### src/rtl/flash_program_sequencer_pkg.sv
// Shared definitions for the flash program/erase sequencer: opcode defaults,
// error codes, state encodings and a small saturating-counter helper.
package flash_program_sequencer_pkg;

  // Default flash opcodes and timing limits
  localparam logic [7:0]  DEF_WREN_CMD    = 8'h06;
  localparam logic [7:0]  DEF_RDSR_CMD    = 8'h05;
  localparam logic [7:0]  DEF_PROG_CMD    = 8'h11;
  localparam logic [7:0]  DEF_ERASE_CMD   = 8'hD8;
  localparam int unsigned DEF_POLL_GAP    = 16;
  localparam logic [15:0] DEF_MAX_POLLS   = 16'd50000;
  localparam logic [7:0]  DEF_ACK_TIMEOUT = 8'd255;

  // Sequence result codes reported on err
  localparam logic [1:0] ERR_OK      = 2'b00;
  localparam logic [1:0] ERR_WEL     = 2'b01;
  localparam logic [1:0] ERR_POLL_TO = 2'b10;
  localparam logic [1:0] ERR_ACK_TO  = 2'b11;

  // Top-level sequence states
  typedef enum logic [2:0] {
    S_IDLE    = 3'd0,
    S_WREN    = 3'd1,
    S_WEL_CHK = 3'd2,
    S_OP      = 3'd3,
    S_GAP     = 3'd4,
    S_POLL    = 3'd5,
    S_DONE    = 3'd6
  } seq_state_t;

  // Phases of one memory_controller transaction
  typedef enum logic [1:0] {
    H_IDLE     = 2'd0,
    H_TRIG     = 2'd1,
    H_WAIT_LOW = 2'd2
  } txn_phase_t;

  // Increment that sticks at all-ones instead of wrapping
  function automatic logic [15:0] sat_inc16(input logic [15:0] v);
    return (v == 16'hFFFF) ? v : v + 16'd1;
  endfunction

endpackage

### src/rtl/flash_program_sequencer_mem_txn_handshake.sv
// One memory_controller transaction: latch command fields, raise the trigger,
// wait for busy to rise (or give up after ACK_TIMEOUT trigger cycles), then
// wait for busy to fall.
//
// Handshake: i_start is honoured only in H_IDLE. o_memtrig rises the cycle
// after i_start and stays high until i_mem_busy is sampled high; it is low
// from the following cycle. o_txn_done pulses in the cycle i_mem_busy is
// sampled low with the trigger already low. o_txn_timeout pulses in the last
// trigger-high cycle when busy never rose; the trigger is low the next cycle.
module mem_txn_handshake
  import flash_program_sequencer_pkg::*;
#(
  parameter logic [7:0] ACK_TIMEOUT = DEF_ACK_TIMEOUT
) (
  input  logic        i_clk,
  input  logic        i_rst,
  input  logic        i_start,
  input  logic [7:0]  i_cmd,
  input  logic [23:0] i_addr,
  input  logic [47:0] i_val,
  input  logic        i_mem_busy,
  output logic [7:0]  o_memcmd,
  output logic [23:0] o_memaddr,
  output logic [47:0] o_memval,
  output logic        o_memtrig,
  output logic        o_txn_done,
  output logic        o_txn_timeout
);

  txn_phase_t  r_phase;
  txn_phase_t  w_phase_next;
  logic [7:0]  r_ack_cnt;
  logic [7:0]  w_ack_cnt_next;
  logic [7:0]  r_cmd;
  logic [23:0] r_addr;
  logic [47:0] r_val;

  // Phase register, ack counter and command fields held for the transaction
  always_ff @(posedge i_clk) begin
    if (i_rst) begin
      r_phase   <= H_IDLE;
      r_ack_cnt <= 8'd0;
      r_cmd     <= 8'd0;
      r_addr    <= 24'd0;
      r_val     <= 48'd0;
    end else begin
      r_phase   <= w_phase_next;
      r_ack_cnt <= w_ack_cnt_next;
      if (i_start && (r_phase == H_IDLE)) begin
        r_cmd  <= i_cmd;
        r_addr <= i_addr;
        r_val  <= i_val;
      end
    end
  end

  // Next phase, ack-timeout counting and completion pulses
  always_comb begin
    w_phase_next   = r_phase;
    w_ack_cnt_next = r_ack_cnt;
    o_txn_done     = 1'b0;
    o_txn_timeout  = 1'b0;
    case (r_phase)
      H_IDLE: begin
        if (i_start) begin
          w_phase_next   = H_TRIG;
          w_ack_cnt_next = 8'd0;
        end
      end
      H_TRIG: begin
        if (i_mem_busy) begin
          w_phase_next = H_WAIT_LOW;
        end else if (r_ack_cnt == (ACK_TIMEOUT - 8'd1)) begin
          o_txn_timeout = 1'b1;
          w_phase_next  = H_IDLE;
        end else begin
          w_ack_cnt_next = r_ack_cnt + 8'd1;
        end
      end
      H_WAIT_LOW: begin
        if (!i_mem_busy) begin
          o_txn_done   = 1'b1;
          w_phase_next = H_IDLE;
        end
      end
      default: w_phase_next = H_IDLE;
    endcase
  end

  assign o_memtrig = (r_phase == H_TRIG);
  assign o_memcmd  = r_cmd;
  assign o_memaddr = r_addr;
  assign o_memval  = r_val;

endmodule

### src/rtl/flash_program_sequencer.sv
// Runs a complete flash program or sector-erase sequence on the shared
// memory_controller port: WREN, WEL check, program/erase, then RDSR polling
// spaced by POLL_GAP idle cycles until WIP clears or MAX_POLLS is reached.
//
// Requester handshake: req is sampled only in IDLE; seq_busy is high from the
// cycle after acceptance until done; done is a one-cycle pulse with err valid,
// and err/poll_count hold until the next request is accepted.
module flash_program_sequencer
  import flash_program_sequencer_pkg::*;
#(
  parameter logic [7:0]  WREN_CMD    = DEF_WREN_CMD,
  parameter logic [7:0]  RDSR_CMD    = DEF_RDSR_CMD,
  parameter logic [7:0]  PROG_CMD    = DEF_PROG_CMD,
  parameter logic [7:0]  ERASE_CMD   = DEF_ERASE_CMD,
  parameter int unsigned POLL_GAP    = DEF_POLL_GAP,
  parameter logic [15:0] MAX_POLLS   = DEF_MAX_POLLS,
  parameter logic [7:0]  ACK_TIMEOUT = DEF_ACK_TIMEOUT
) (
  input  logic        CLK,
  input  logic        CMD_RST,
  input  logic        req,
  input  logic        req_op,
  input  logic [23:0] req_addr,
  input  logic [47:0] req_data,
  output logic        seq_busy,
  output logic        done,
  output logic [1:0]  err,
  output logic [15:0] poll_count,
  output logic [7:0]  MEMCMD,
  output logic [23:0] MEMADDR,
  output logic [47:0] MEMVAL,
  output logic        MEMTRIG,
  input  logic        MEM_CTRL_busy,
  input  logic [47:0] MEMDATA
);

  seq_state_t  r_state;
  seq_state_t  w_next;
  logic        r_op;
  logic [23:0] r_addr;
  logic [47:0] r_data;
  logic [1:0]  r_err;
  logic [15:0] r_poll_cnt;
  logic [15:0] r_gap_cnt;
  logic        r_started;

  logic        w_accept;
  logic        w_start;
  logic [7:0]  w_cmd;
  logic [23:0] w_addr;
  logic [47:0] w_val;
  logic        w_set_err;
  logic [1:0]  w_err_val;
  logic        w_poll_inc;
  logic [15:0] w_poll_next;
  logic        w_txn_done;
  logic        w_txn_timeout;

  // Only the status bits of the read data matter to this block
  logic        w_unused_memdata;
  assign w_unused_memdata = ^MEMDATA[47:2];

  assign w_poll_next = sat_inc16(r_poll_cnt);

  mem_txn_handshake #(
    .ACK_TIMEOUT (ACK_TIMEOUT)
  ) u_txn (
    .i_clk         (CLK),
    .i_rst         (CMD_RST),
    .i_start       (w_start),
    .i_cmd         (w_cmd),
    .i_addr        (w_addr),
    .i_val         (w_val),
    .i_mem_busy    (MEM_CTRL_busy),
    .o_memcmd      (MEMCMD),
    .o_memaddr     (MEMADDR),
    .o_memval      (MEMVAL),
    .o_memtrig     (MEMTRIG),
    .o_txn_done    (w_txn_done),
    .o_txn_timeout (w_txn_timeout)
  );

  // State register, request latch, result registers and gap counter
  always_ff @(posedge CLK) begin
    if (CMD_RST) begin
      r_state    <= S_IDLE;
      r_op       <= 1'b0;
      r_addr     <= 24'd0;
      r_data     <= 48'd0;
      r_err      <= ERR_OK;
      r_poll_cnt <= 16'd0;
      r_gap_cnt  <= 16'd0;
      r_started  <= 1'b0;
    end else begin
      r_state <= w_next;
      // One transaction per visit to a transaction state
      if (w_next != r_state) begin
        r_started <= 1'b0;
      end else if (w_start) begin
        r_started <= 1'b1;
      end
      if (r_state == S_GAP) begin
        r_gap_cnt <= r_gap_cnt + 16'd1;
      end else begin
        r_gap_cnt <= 16'd0;
      end
      if (w_accept) begin
        r_op       <= req_op;
        r_addr     <= req_addr;
        r_data     <= req_data;
        r_err      <= ERR_OK;
        r_poll_cnt <= 16'd0;
      end
      if (w_set_err) begin
        r_err <= w_err_val;
      end
      if (w_poll_inc) begin
        r_poll_cnt <= w_poll_next;
      end
    end
  end

  // Next state, transaction request and result updates
  always_comb begin
    w_next     = r_state;
    w_accept   = 1'b0;
    w_start    = 1'b0;
    w_cmd      = WREN_CMD;
    w_addr     = 24'd0;
    w_val      = 48'd0;
    w_set_err  = 1'b0;
    w_err_val  = ERR_OK;
    w_poll_inc = 1'b0;
    case (r_state)
      S_IDLE: begin
        if (req) begin
          w_accept = 1'b1;
          w_next   = S_WREN;
        end
      end
      S_WREN: begin
        w_start = ~r_started;
        w_cmd   = WREN_CMD;
        if (w_txn_done) begin
          w_next = S_WEL_CHK;
        end
      end
      S_WEL_CHK: begin
        w_start = ~r_started;
        w_cmd   = RDSR_CMD;
        if (w_txn_done) begin
          if (MEMDATA[1]) begin
            w_next = S_OP;
          end else begin
            w_set_err = 1'b1;
            w_err_val = ERR_WEL;
            w_next    = S_DONE;
          end
        end
      end
      S_OP: begin
        w_start = ~r_started;
        w_cmd   = r_op ? ERASE_CMD : PROG_CMD;
        w_addr  = r_addr;
        w_val   = r_op ? 48'd0 : r_data;
        if (w_txn_done) begin
          w_next = S_GAP;
        end
      end
      S_GAP: begin
        if (r_gap_cnt == 16'(POLL_GAP - 1)) begin
          w_next = S_POLL;
        end
      end
      S_POLL: begin
        w_start = ~r_started;
        w_cmd   = RDSR_CMD;
        if (w_txn_done) begin
          w_poll_inc = 1'b1;
          if (!MEMDATA[0]) begin
            w_next = S_DONE;
          end else if (w_poll_next == MAX_POLLS) begin
            w_set_err = 1'b1;
            w_err_val = ERR_POLL_TO;
            w_next    = S_DONE;
          end else begin
            w_next = S_GAP;
          end
        end
      end
      S_DONE: begin
        w_next = S_IDLE;
      end
      default: w_next = S_IDLE;
    endcase
    // A controller that never acknowledges ends the sequence from any
    // transaction state
    if (w_txn_timeout) begin
      w_set_err = 1'b1;
      w_err_val = ERR_ACK_TO;
      w_next    = S_DONE;
    end
  end

  assign seq_busy   = (r_state != S_IDLE) && (r_state != S_DONE);
  assign done       = (r_state == S_DONE);
  assign err        = r_err;
  assign poll_count = r_poll_cnt;

endmodule

### config.mk
export PLATFORM = ihp-sg13g2
export DESIGN_NAME = flash_program_sequencer
export DESIGN_NICKNAME = d
export VERILOG_FILES = /design/src/rtl/flash_program_sequencer_pkg.sv /design/src/rtl/flash_program_sequencer_mem_txn_handshake.sv /design/src/rtl/flash_program_sequencer.sv
export SDC_FILE = /design/constraint.sdc
export NUM_CORES = 1
export LEC_CHECK = 0
export BUFFER_PORTS_ARGS = -buffer_cell sg13g2_buf_2
export CELL_PAD_IN_SITES_DETAIL_PLACEMENT = 0
export CELL_PAD_IN_SITES_GLOBAL_PLACEMENT = 1
export CORE_MARGIN = 20
export CORE_UTILIZATION = 43
export DETAILED_ROUTE_END_ITERATION = 10
export MAX_ROUTING_LAYER = Metal4
export PLACE_DENSITY_LB_ADDON = 0.1
export SLEW_MARGIN = 20
export SYNTH_ARGS = -nofsm -noshare
export SYNTH_HDL_FRONTEND = slang
export SYNTH_SLANG_ARGS = --single-unit
### constraint.sdc
create_clock -name CLK -period 1.85 [get_ports CLK]
set_clock_uncertainty 0.2 [all_clocks]
set_input_delay 0 -clock CLK [delete_from_list [all_inputs] [get_ports CLK]]
set_output_delay 0 -clock CLK [all_outputs]
set_load 0.02 [all_outputs]
## After elaboration in Yosys (flattened, before gate mapping)

Cells that the tools add are included.

| storage, ports and cells | value |
|---|---|
| output and inout bits | 101 |
| register bits | 201 |
| input port bits | 125 |

| operators by class | value |
|---|---|
| mux-type cells | 54 |
| bitwise logic cells | 2 |
| eq/ne operators | 19 |
| reductions and logical operators | 14 |
| add/sub/neg operators | 3 |

Operators by type and width:

| cell | count |
|---|---|
| $mux 48 | 2 |
| $mux 16 | 3 |
| $add 16x1->16 const B | 2 |
| $eq 16x16->1 const B | 2 |
| $mux 8 | 4 |
| $pmux 8 s2 | 2 |
| $mux 2 | 12 |
| $mux 24 | 1 |
| $mux 3 | 8 |
| $mux 1 | 18 |
| $pmux 3 s6 | 1 |
| $eq 16x4->1 const B | 1 |
| $eq 3x3->1 const B | 3 |
| $add 8x1->8 const B | 1 |
| $eq 8x8->1 const B | 1 |
| $eq 3x2->1 const B | 2 |
| $ne 2x2->1 const B | 3 |
| $pmux 2 s3 | 1 |
| $reduce_bool 2->1 | 3 |
| $reduce_or 2->1 | 3 |
| $pmux 2 s2 | 1 |
| $reduce_and 4->1 | 1 |
| $reduce_or 4->1 | 1 |
| $eq 3x1->1 const B | 1 |
| 13 further kinds | 15 |

## Logic depth before layout (Yosys ltp)

Gate-level depths: netlist (run 1).

| depth | value |
|---|---|
| depth after elaboration | 10 |
| depth in mapped cells | 10 |
| gate-level depth less buffers | 7 |

## Hierarchy

A second synthesis (run 1) with hierarchy kept.

| second synthesis, totals | value |
|---|---|
| cell total of the unflattened synthesis | 1,105 |
| area total of the unflattened synthesis | 17,904.3 sq um |

Modules (own cells, without submodules):

| module | area an instance (sq um) | instances | cells each |
|---|---|---|---|
| flash_program_sequencer | 10,733.8 | 1 | 691 |
| mem_txn_handshake | 7,170.5 | 1 | 414 |

## Least setup slack after synthesis (run 1)

OpenSTA, ideal clock, no wires.

| timing | value |
|---|---|
| path kind | reg2reg |
| start | register r_poll_cnt[0], in the netlist poll_count[0] |
| end | register r_poll_cnt[14], in the netlist poll_count[14] |
| path slack | 0.307 ns |
| cell stages (with the launch flop) | 9 |
| period minus slack after synthesis | 1.543 ns |
| library setup time | 0.118 ns |
| data arrival time | 1.225 ns |
| cells stage by stage | dfrbpq_1 -> buf_2 -> nand3_1 -> nor3_2 -> and4_1 -> and2_1 -> buf_4 -> nand2_2 -> mux2_1 |

| on the way | value |
|---|---|
| word-level cells in the longest chain between the ends | 3 |

Ends and longest elaborated chain:

| element | line | source |
|---|---|---|
| from (decl) | flash_program_sequencer.sv:43 | `logic [15:0] r_poll_cnt;` |
| from (signal assigned) | flash_program_sequencer.sv:118 | `r_poll_cnt <= w_poll_next;` |
| $add 16x1->16 / $eq 16x16->1 (equally long branches) | flash_program_sequencer_pkg.sv:40 | `return (v == 16'hFFFF) ? v : v + 16'd1;` |
| $mux 16 (*) | flash_program_sequencer_pkg.sv:40 |  |
| $mux 16 (*) | flash_program_sequencer.sv:117 | `if (w_poll_inc) begin` |

Mark *: on every way between the ends. The rest lies on a longest branch, timed or not.
A chain may end at the register's enable or synchronous reset.

## Final worst setup path (run 1)

| timing | value |
|---|---|
| start | register r_state[1] |
| end | register r_data[28] |

| on the way | value |
|---|---|
| word-level cells in the longest chain between the ends | 2 |

Ends and longest elaborated chain:

| element | line | source |
|---|---|---|
| from (decl) | flash_program_sequencer.sv:37 | `seq_state_t r_state;` |
| from (signal assigned) | flash_program_sequencer.sv:95 | `r_state <= w_next;` |
| $logic_not 3->1 | flash_program_sequencer.sv:134 | `case (r_state)` |
| $mux 1 | flash_program_sequencer.sv:134 |  |
| to (signal assigned) | flash_program_sequencer.sv:110 | `r_data <= req_data;` |
| to (decl) | flash_program_sequencer.sv:41 | `logic [47:0] r_data;` |

Every way passes these cells.

==> results of run 1 <==
==> metal layers <==
| metal | up-vias | GRT usage, % |
|---|---|---|
| Metal1 | 4203 | - |
| Metal2 | 3314 | 21.8 |
| Metal3 | 55 | 13.5 |
| Metal4 | 0 | 0 |
| Metal5 | - | - |
==> state kept, by name, summed over array words and instances (netlist names), 3 cells and up <==
register         cells
r_addr              24
u_txn.o_memcmd       5
u_txn.r_ack_cnt      8
u_txn.o_memaddr     24
r_data              48
poll_count          16
u_txn.o_memval      48
r_state              3
r_gap_cnt           16
==> tightest hold or removal path, stage by stage <==
cell and delay, ns:
dlygate4sd3_1 0.36, buf_2 0.08, nand2_1 0.05, a21oi_1 0.07
==> logic make-up (layout without fill, tap and decap cells) <==
logic type | after synthesis | count (layout) | share of synthesized area, %
buffers and inverters | 152 | 576 | 6.63
xor gates and xnor gates | 21 | 21 | 1.93
DFF | 198 | 198 | 61.4
muxes | 3 | 3 | 0.345
and+or+nand+nor | 320 | 320 | 16.9
AOI/OAI and AO/OA | 202 | 202 | 12.7
other | 2 | 199 | 0.0919
==> cell usage after synthesis, types with 8 or more instances <==
cell type  number  area (µm²)
buf_1          47         341
inv_1          86         468
nand3_1        16         145
o21ai_1        18         163
xor2_1         13         189
nor2b_1        13         118
nand2b_1        9        81.6
buf_2          12         109
a21oi_1        94         853
nand2_1       165        1200
a22oi_1        83         900
nand4_1        11         120
nor3_1         15         136
and2_1         10        90.7
nor2_1         50         363
dfrbpq_1      198        9700
xnor2_1         8         116
==> layout make-up <==
| class | instances | area (µm²) | share of cell area [%] |
|---|---|---|---|
| Clock buffer | 49 | 1500 | 6.47 |
| Clock inverter | 6 | 32.7 | 0.140 |
| Inverter | 86 | 468 | 2.01 |
| Multi-Input combinational cell | 546 | 5040 | 21.7 |
| Sequential cell | 198 | 9700 | 41.7 |
| Tie cell | 199 | 1440 | 6.21 |
| Timing Repair Buffer | 435 | 5060 | 21.8 |
==> power breakdown <==
group / internal [mW] / switching, mW
Clock: 2.58 / 1.30
Combinational: 0.354 / 0.323
Sequential: 5.94 / 0.0417
Total: 8.87 / 1.67
==> final timing paths <==
path,start,endpoint,slack (ns),cells past startpoint
min,req_data[39],r_data[39],0.02,4
max,r_state[1],r_data[28],0.06,7
min reg2reg,u_txn.r_ack_cnt[6],u_txn.r_ack_cnt[6],0.09,2
max reg2reg,r_state[1],r_data[28],0.06,7
==> repair_timing <==
item / in CTS / in global routing
gates resized for setup: 0 / 2
endpoints found under the hold margin: 99 / 1
setup endpoints to repair: 0 / 34
hold buffers: 163 / 1
setup buffers: 0 / 3
==> through the flow <==
step | hold WS [ns] | power, mW | utilization (%) | cell area (µm²)
after floorplan | -0.0942 | 6.30 | - | 17200
after global placement | -0.0286 | 6.49 | 53.7 | 19000
after detailed placement | -0.0251 | 6.49 | 53.7 | 19000
after CTS | 0.00660 | 10.6 | 65.5 | 23200
after global routing | 0.0250 | 10.9 | 65.7 | 23200
final | 0.0223 | 10.5 | 65.7 | 23200
==> impl_metrics.yaml, run 1 <==
status:
  status: "finished with violations"
  violations: "max-fanout violations"
placed_design:
  place_congestion: 0.697
  dp_hpwl_um: 25100
  placedCellCount: 1297
  place_ws_ns: 0.0705
  port_buffers: 178
drt:
  drt_first_pass_iters: 4
  wl_metal4_um: 226
  avgViaCountPerCell: 4.98
  ant_nets: 0
  drc_errors: 0
  drt-metal2-wl_um: 19500
  wl_um: 34600
  wl_per_cell_um: 22.8
  highest_layer: "Metal4"
  dr_wl_metal3_um: 14900
  drtIter0Drc: 293
  vias: 7572
cts:
  htree_levels: 5
  insertion_delay_ns: 0.38
  cts_tree: "done"
  clock_sinks: 198
  clk_pin_slew_ns: 0.03
  cts-root-buf: "buf_8"
  numCtsBuffers: 49
  ctsLongestPathBuffers: 3
critical_path:
  cp-end-kind: "flip-flop"
  cp_common_cell: "buf_1"
  startpoint_type: "flip-flop"
  path_cells: "buf_1 > nor4_1 > buf_2 > buf_1 > nand2_1 > dlygate4sd3_1 > a21oi_1"
  cp_top_family: "buffers and inverters"
  cp_slowest_cell: "dlygate4sd3_1"
  slowest_delay_ns: 0.40
  crit_required_ns: 1.89
  path_class: "reg -> reg"
  critPathArrivalTime_ns: 1.83
  cp_num_buf_inv: 4
  crit_fanout: 7
logic_synthesis:
  syn_avg_cell_area_um2: 17.6
  syn_area_mm2: 0.0158
  yosys_warnings: 1
  ys_seq_elements: 198
  synth-seq-area-share_pct: 61.4
  ys.flop_type: "dfrbpq_1"
  yosysUniqueCellTypes: 35
  synth_cells: 898
floorplanning:
  core_mm2: 0.0354
  num_rows: 49
  die_x_um: 232
  num_tap_cells: 0
  dieArea_mm2: 0.0537
  die_y_um: 232
  io_pins: 226
  start_util_pct: 44.6
timing:
  hold_violations: 0
  finalSetupViolCount: 0
  tightestPinTransition_ns: 0.320
  fin_ws_ns: 0.0616
  max_freq_mhz: 559
  rsz0062_at_grt: "no"
  drv_fanout: 1
  fin_crit_ns: 1.79
  finalSetupTns_ns: 0
  post-route-period-util_pct: 96.7
  timing.slew.headroom_pct: 87.2
  drv_slew: 0
final_layout:
  drive_above_1_share_pct: 16.3
  final_nets: 1640
  mostFrequentLayoutCells: "198 x dfrbpq_1, 198 x tiehi, 185 x buf_2"
  fin_cells: 1519
  nFillCells: 1751
  antenna_cells: 0
  syn_to_final_growth_pct: 47.2
pwr:
  power_density_mw_per_mm2: 453
  ir_worst_vdd_v: 0.00712
  p_leak_nw: 924
run:
  cap_violations: 0
grt:
  grt_overflow: 0
  grt_max_degree: 17
  antenna_found_initial: 0
  grt_pass1_vias: 8149
  grt_use_total_pct: 11.9
  grt_pass1_wl_um: 54500
min_path:
  hp-class: "in -> reg"
(Power assumes the default switching activity.)
==> run 2, diff against run 1 <==
CELL_PAD_IN_SITES_DETAIL_PLACEMENT = not set   (was 0)
CELL_PAD_IN_SITES_GLOBAL_PLACEMENT = not set   (was 1)
CORE_UTILIZATION = 54   (was 43)
PLACE_DENSITY = 0.82   (was not set)
PLACE_DENSITY_LB_ADDON = not set   (was 0.1)
REMOVE_ABC_BUFFERS = 1   (was not set)
==> impl_metrics.yaml, run 2 (synthesis results as in run 1) <==
status:
  status: "finished with violations"
  violations: "max-fanout violations"
final_layout:
  syn_to_final_growth_pct: 47.0
  mostFrequentLayoutCells: "198 x dfrbpq_1, 198 x tiehi, 190 x buf_2"
  final_nets: 1640
  antenna_cells: 0
  drive_above_1_share_pct: 16.6
  fin_cells: 1519
critical_path:
  r2r-start: "r_state[1]"
  path_class: "reg -> reg"
  crit_fanout: 8
  crit_required_ns: 1.90
  reg2reg_depth: 7
  worstReg2RegEnd: "r_data[25]"
  critPathArrivalTime_ns: 1.82
  r2r_setup_slack_ns: 0.07
  startpoint_type: "flip-flop"
  cp-end-kind: "flip-flop"
cts:
  cts-root-buf: "buf_8"
  ctsLongestPathBuffers: 3
  numCtsBuffers: 49
  clk_pin_slew_ns: 0.03
  clock_sinks: 198
  insertion_delay_ns: 0.37
  htree_levels: 5
  cts_tree: "done"
run:
  cap_violations: 0
drt:
  vias: 8807
  drc_errors: 0
  ant_nets: 0
  drt_first_pass_iters: 5
  wl_per_cell_um: 28.3
  avgViaCountPerCell: 5.80
  wl_um: 43000
  drtIter0Drc: 623
placed_design:
  placedCellCount: 1302
  place_congestion: 0.692
  dp_hpwl_um: 25100
  port_buffers: 178
min_path:
  holdPathEnd: "r_data[14]"
  whs_path_depth: 4
  hp-class: "in -> reg"
  hp-start: "req_data[14]"
timing:
  hold_violations: 0
  drv_slew: 0
  tightestPinTransition_ns: 0.346
  drv_fanout: 1
  max_freq_mhz: 563
  timing.slew.headroom_pct: 86.2
  whs_ns: 0.00728
  finalSetupViolCount: 0
  finalSetupTns_ns: 0
  fin_crit_ns: 1.78
  post-route-period-util_pct: 96.0
grt:
  antenna_found_initial: 0
  grt_pass1_vias: 8661
  grt_overflow: 0
  grt_max_degree: 17
  grt_pass1_wl_um: 65000
  grt_use_total_pct: 17.7
floorplanning:
  num_rows: 44
  core_mm2: 0.0283
  num_tap_cells: 0
  die_x_um: 211
  start_util_pct: 55.7
  die_y_um: 211
  io_pins: 226
  dieArea_mm2: 0.0445
pwr:
  p_leak_nw: 536
  ir_worst_vdd_v: 0.00791
  power_density_mw_per_mm2: 458
run 2: repair_timing:
item / in CTS / in global routing
hold buffers: 157 / 1
endpoints found under the setup margin: 0 / 15
gates resized for setup: 0 / 4
setup buffers: 0 / 4
endpoints found under the hold margin: 105 / 1
run 2: worst max-delay path: stages, from the launching register on:
cell	delay, ns
dfrbpq_1	0.21
buf_1	0.16
nor4_2	0.18
buf_2	0.15
buf_2	0.15
nand2_1	0.11
dlygate4sd3_1	0.42
a21oi_1	0.07
run 2: area by class of cell:
| type | instances | area (µm²) |
|---|---|---|
| clock inverter | 6 | 32.7 |
| inverter | 86 | 468 |
| sequential | 198 | 9700 |
| fill | 923 | 5120 |
| timing repair buffer | 435 | 5020 |
| multi-input combinational | 546 | 5040 |
| tie | 199 | 1440 |
| clock buffer | 49 | 1500 |
run 2: per-layer routing:
| metal | vias up | share of wire, % | GRT usage [%] | routed length [µm] |
|---|---|---|---|---|
| Metal4 | 0 | 8.3 | 1.67 | 3570 |
| Metal3 | 501 | 36 | 16.2 | 15400 |
| Metal1 | 4210 | - | - | - |
| Metal5 | - | 0 | - | 0 |
| Metal2 | 4096 | 56 | 35.7 | 24000 |
run 2: worst max-delay path by stage:
stage	start	end	slack, ns	cells after the start
3_5_place_dp	poll_count[1]	r_started	0.19	6
2_1_floorplan	r_state[0]	poll_count[6]	-2.32	5
5_1_grt	r_state[0]	r_data[27]	-0.007	7
3_3_place_gp	poll_count[1]	r_started	0.22	6
4_1_cts	r_state[1]	r_data[27]	0.03	7
6_report	r_state[1]	r_data[25]	0.07	7
run 2: stage by stage:
| stage | setup WS [ns] | util [%] | power [mW] | instance area [µm²] |
|---|---|---|---|---|
| global placement | 0.218 | 67.2 | 6.47 | 19000 |
| floorplan | -2.32 | - | 6.27 | 16600 |
| finish | 0.0745 | 81.9 | 10.6 | 23200 |
| detailed placement | 0.186 | 67.2 | 6.49 | 19000 |
| CTS | 0.0301 | 81.6 | 10.5 | 23100 |
| global route | -0.00736 | 81.9 | 10.9 | 23200 |
run 2: power by group:
part           switching [mW]  internal, mW
Combinational           0.375         0.352
Clock                    1.35          2.58
Sequential             0.0461          5.94
==> run 3, diff against run 2 <==
REMOVE_ABC_BUFFERS = not set   (was 1)
==> impl_metrics.yaml, run 3 (synthesis results as in run 1) <==
final_layout:
  final_nets: 1653
  drive_above_1_share_pct: 17.0
  syn_to_final_growth_pct: 48.2
  mostFrequentLayoutCells: "198 x tiehi, 197 x dfrbpq_1, 197 x buf_2"
  fin_cells: 1532
  nFillCells: 965
  final_common_cell: "tiehi"
  antenna_cells: 0
cts:
  clock_sinks: 198
  numCtsBuffers: 49
  insertion_delay_ns: 0.37
  htree_levels: 5
  cts_tree: "done"
  ctsLongestPathBuffers: 3
  cts-root-buf: "buf_8"
  clk_pin_slew_ns: 0.03
grt:
  antenna_found_initial: 0
  grt_overflow: 0
  grt_pass1_wl_um: 65900
  grt_max_degree: 17
  grt_pass1_vias: 8579
  grt_use_total_pct: 18.1
pwr:
  p_sw_mw: 1.85
  clock_power_share_pct: 37.2
  p_sw_share_pct: 17.3
  p_leak_nw: 520
  seq_power_share_pct: 55.8
  ir_worst_vdd_v: 0.00715
  pwr-share-comb_pct: 7.0
  internal_power_mw: 8.88
  power_density_mw_per_mm2: 459
floorplanning:
  num_tap_cells: 0
  io_pins: 226
  start_util_pct: 55.7
  die_x_um: 211
  dieArea_mm2: 0.0445
  num_rows: 44
  core_mm2: 0.0283
  die_y_um: 211
placed_design:
  place_ws_ns: -0.00653
  port_buffers: 178
  place_congestion: 0.685
  placedCellCount: 1297
  dp_hpwl_um: 25000
drt:
  wl_per_cell_um: 29.5
  drt_first_pass_iters: 5
  ant_nets: 0
  wl_um: 45200
  drc_errors: 0
  drtIter0Drc: 716
  vias: 8959
  avgViaCountPerCell: 5.85
timing:
  timing.slew.headroom_pct: 90.1
  drv_slew: 0
  max_freq_mhz: 554
  fin_ws_ns: 0.0441
  post-route-period-util_pct: 97.6
  fin_crit_ns: 1.81
  finalSetupViolCount: 0
  tightestPinTransition_ns: 0.248
  hold_violations: 0
  finalSetupTns_ns: 0
  drv_fanout: 1
status:
  violations: "max-fanout violations"
  status: "finished with violations"
critical_path:
  critPathArrivalTime_ns: 1.85
  crit_required_ns: 1.90
  cp-end-kind: "flip-flop"
  crit_fanout: 8
  startpoint_type: "flip-flop"
  path_class: "reg -> reg"
min_path:
  hp-class: "in -> reg"
run:
  cap_violations: 0
-- run 3: cell types whose count changed in the layout (fill, tap and decap cells not counted), sizes merged --
| cell | previous run | this run |
|---|---|---|
| dlygate4sd3 | 158 | 170 |
| buf | 326 | 327 |
-- run 3: metal layers --
| metal | GRT usage [%] | vias to the layer above | wire length, µm |
|---|---|---|---|
| Metal1 | - | 4223 | - |
| Metal4 | 2.14 | 0 | 4890 |
| Metal2 | 36.7 | 4121 | 24400 |
| Metal3 | 16.0 | 615 | 15900 |
| Metal5 | - | - | 0 |
-- run 3: area by class of cell --
class	instances	area, µm²	area share (%)
clock buffers	49	1500	6.43
clock inverters	6	32.7	0.140
inverters	86	468	2.00
multi-input cells	546	5050	21.6
flip-flops and latches	198	9700	41.5
tie cells	199	1440	6.17
repair buffers	448	5200	22.2
-- run 3: worst max-delay path, stage by stage (launching register included) --
cell      delay [ns]
dfrbpq_1        0.27
nor2b_2         0.19
o21ai_1         0.12
nor3_2          0.15
nor2b_2         0.21
buf_8           0.11
buf_1           0.17
a22oi_1         0.18
inv_1           0.08
-- run 3: worst paths after layout --
check                           from            endpoint  slack (ns)  cells after the start
setup / recovery          r_state[1]  u_txn.o_memval[47]        0.04                      8
setup reg to reg          r_state[1]  u_txn.o_memval[47]        0.04                      8
hold reg to reg   u_txn.r_ack_cnt[6]  u_txn.r_ack_cnt[6]        0.08                      2
hold / removal           req_data[6]           r_data[6]        0.02                      4
-- run 3: per-stage QoR --
step	hold slack, ns	cell area, µm²	power (mW)	utilization, %
2_1_floorplan	-0.0942	17200	6.30	-
3_3_place_gp	-0.0288	19000	6.47	66.9
3_5_place_dp	-0.0256	19000	6.49	67.0
4_1_cts	0.00131	23300	10.6	82.2
5_1_grt	0.0101	23400	11.0	82.6
6_report	0.0235	23400	10.7	82.6
-- run 3: repair_timing --
item                                    in CTS  in global routing
hold endpoints to repair                   112                  1
pin swaps                                    0                  4
gates resized for setup                      0                  8
setup buffers                                2                  8
hold buffers                               169                  1
endpoints found under the setup margin       4                 75
-- run 3: power by group through the flow --
stage	logic [mW]	clock network, mW	registers [mW]
after floorplan	0.275	0	6.02
after global placement	0.436	0	6.03
after detailed placement	0.449	0	6.04
after CTS	0.673	3.90	5.98
after global routing	0.802	4.18	5.99
final	0.749	4.00	5.99
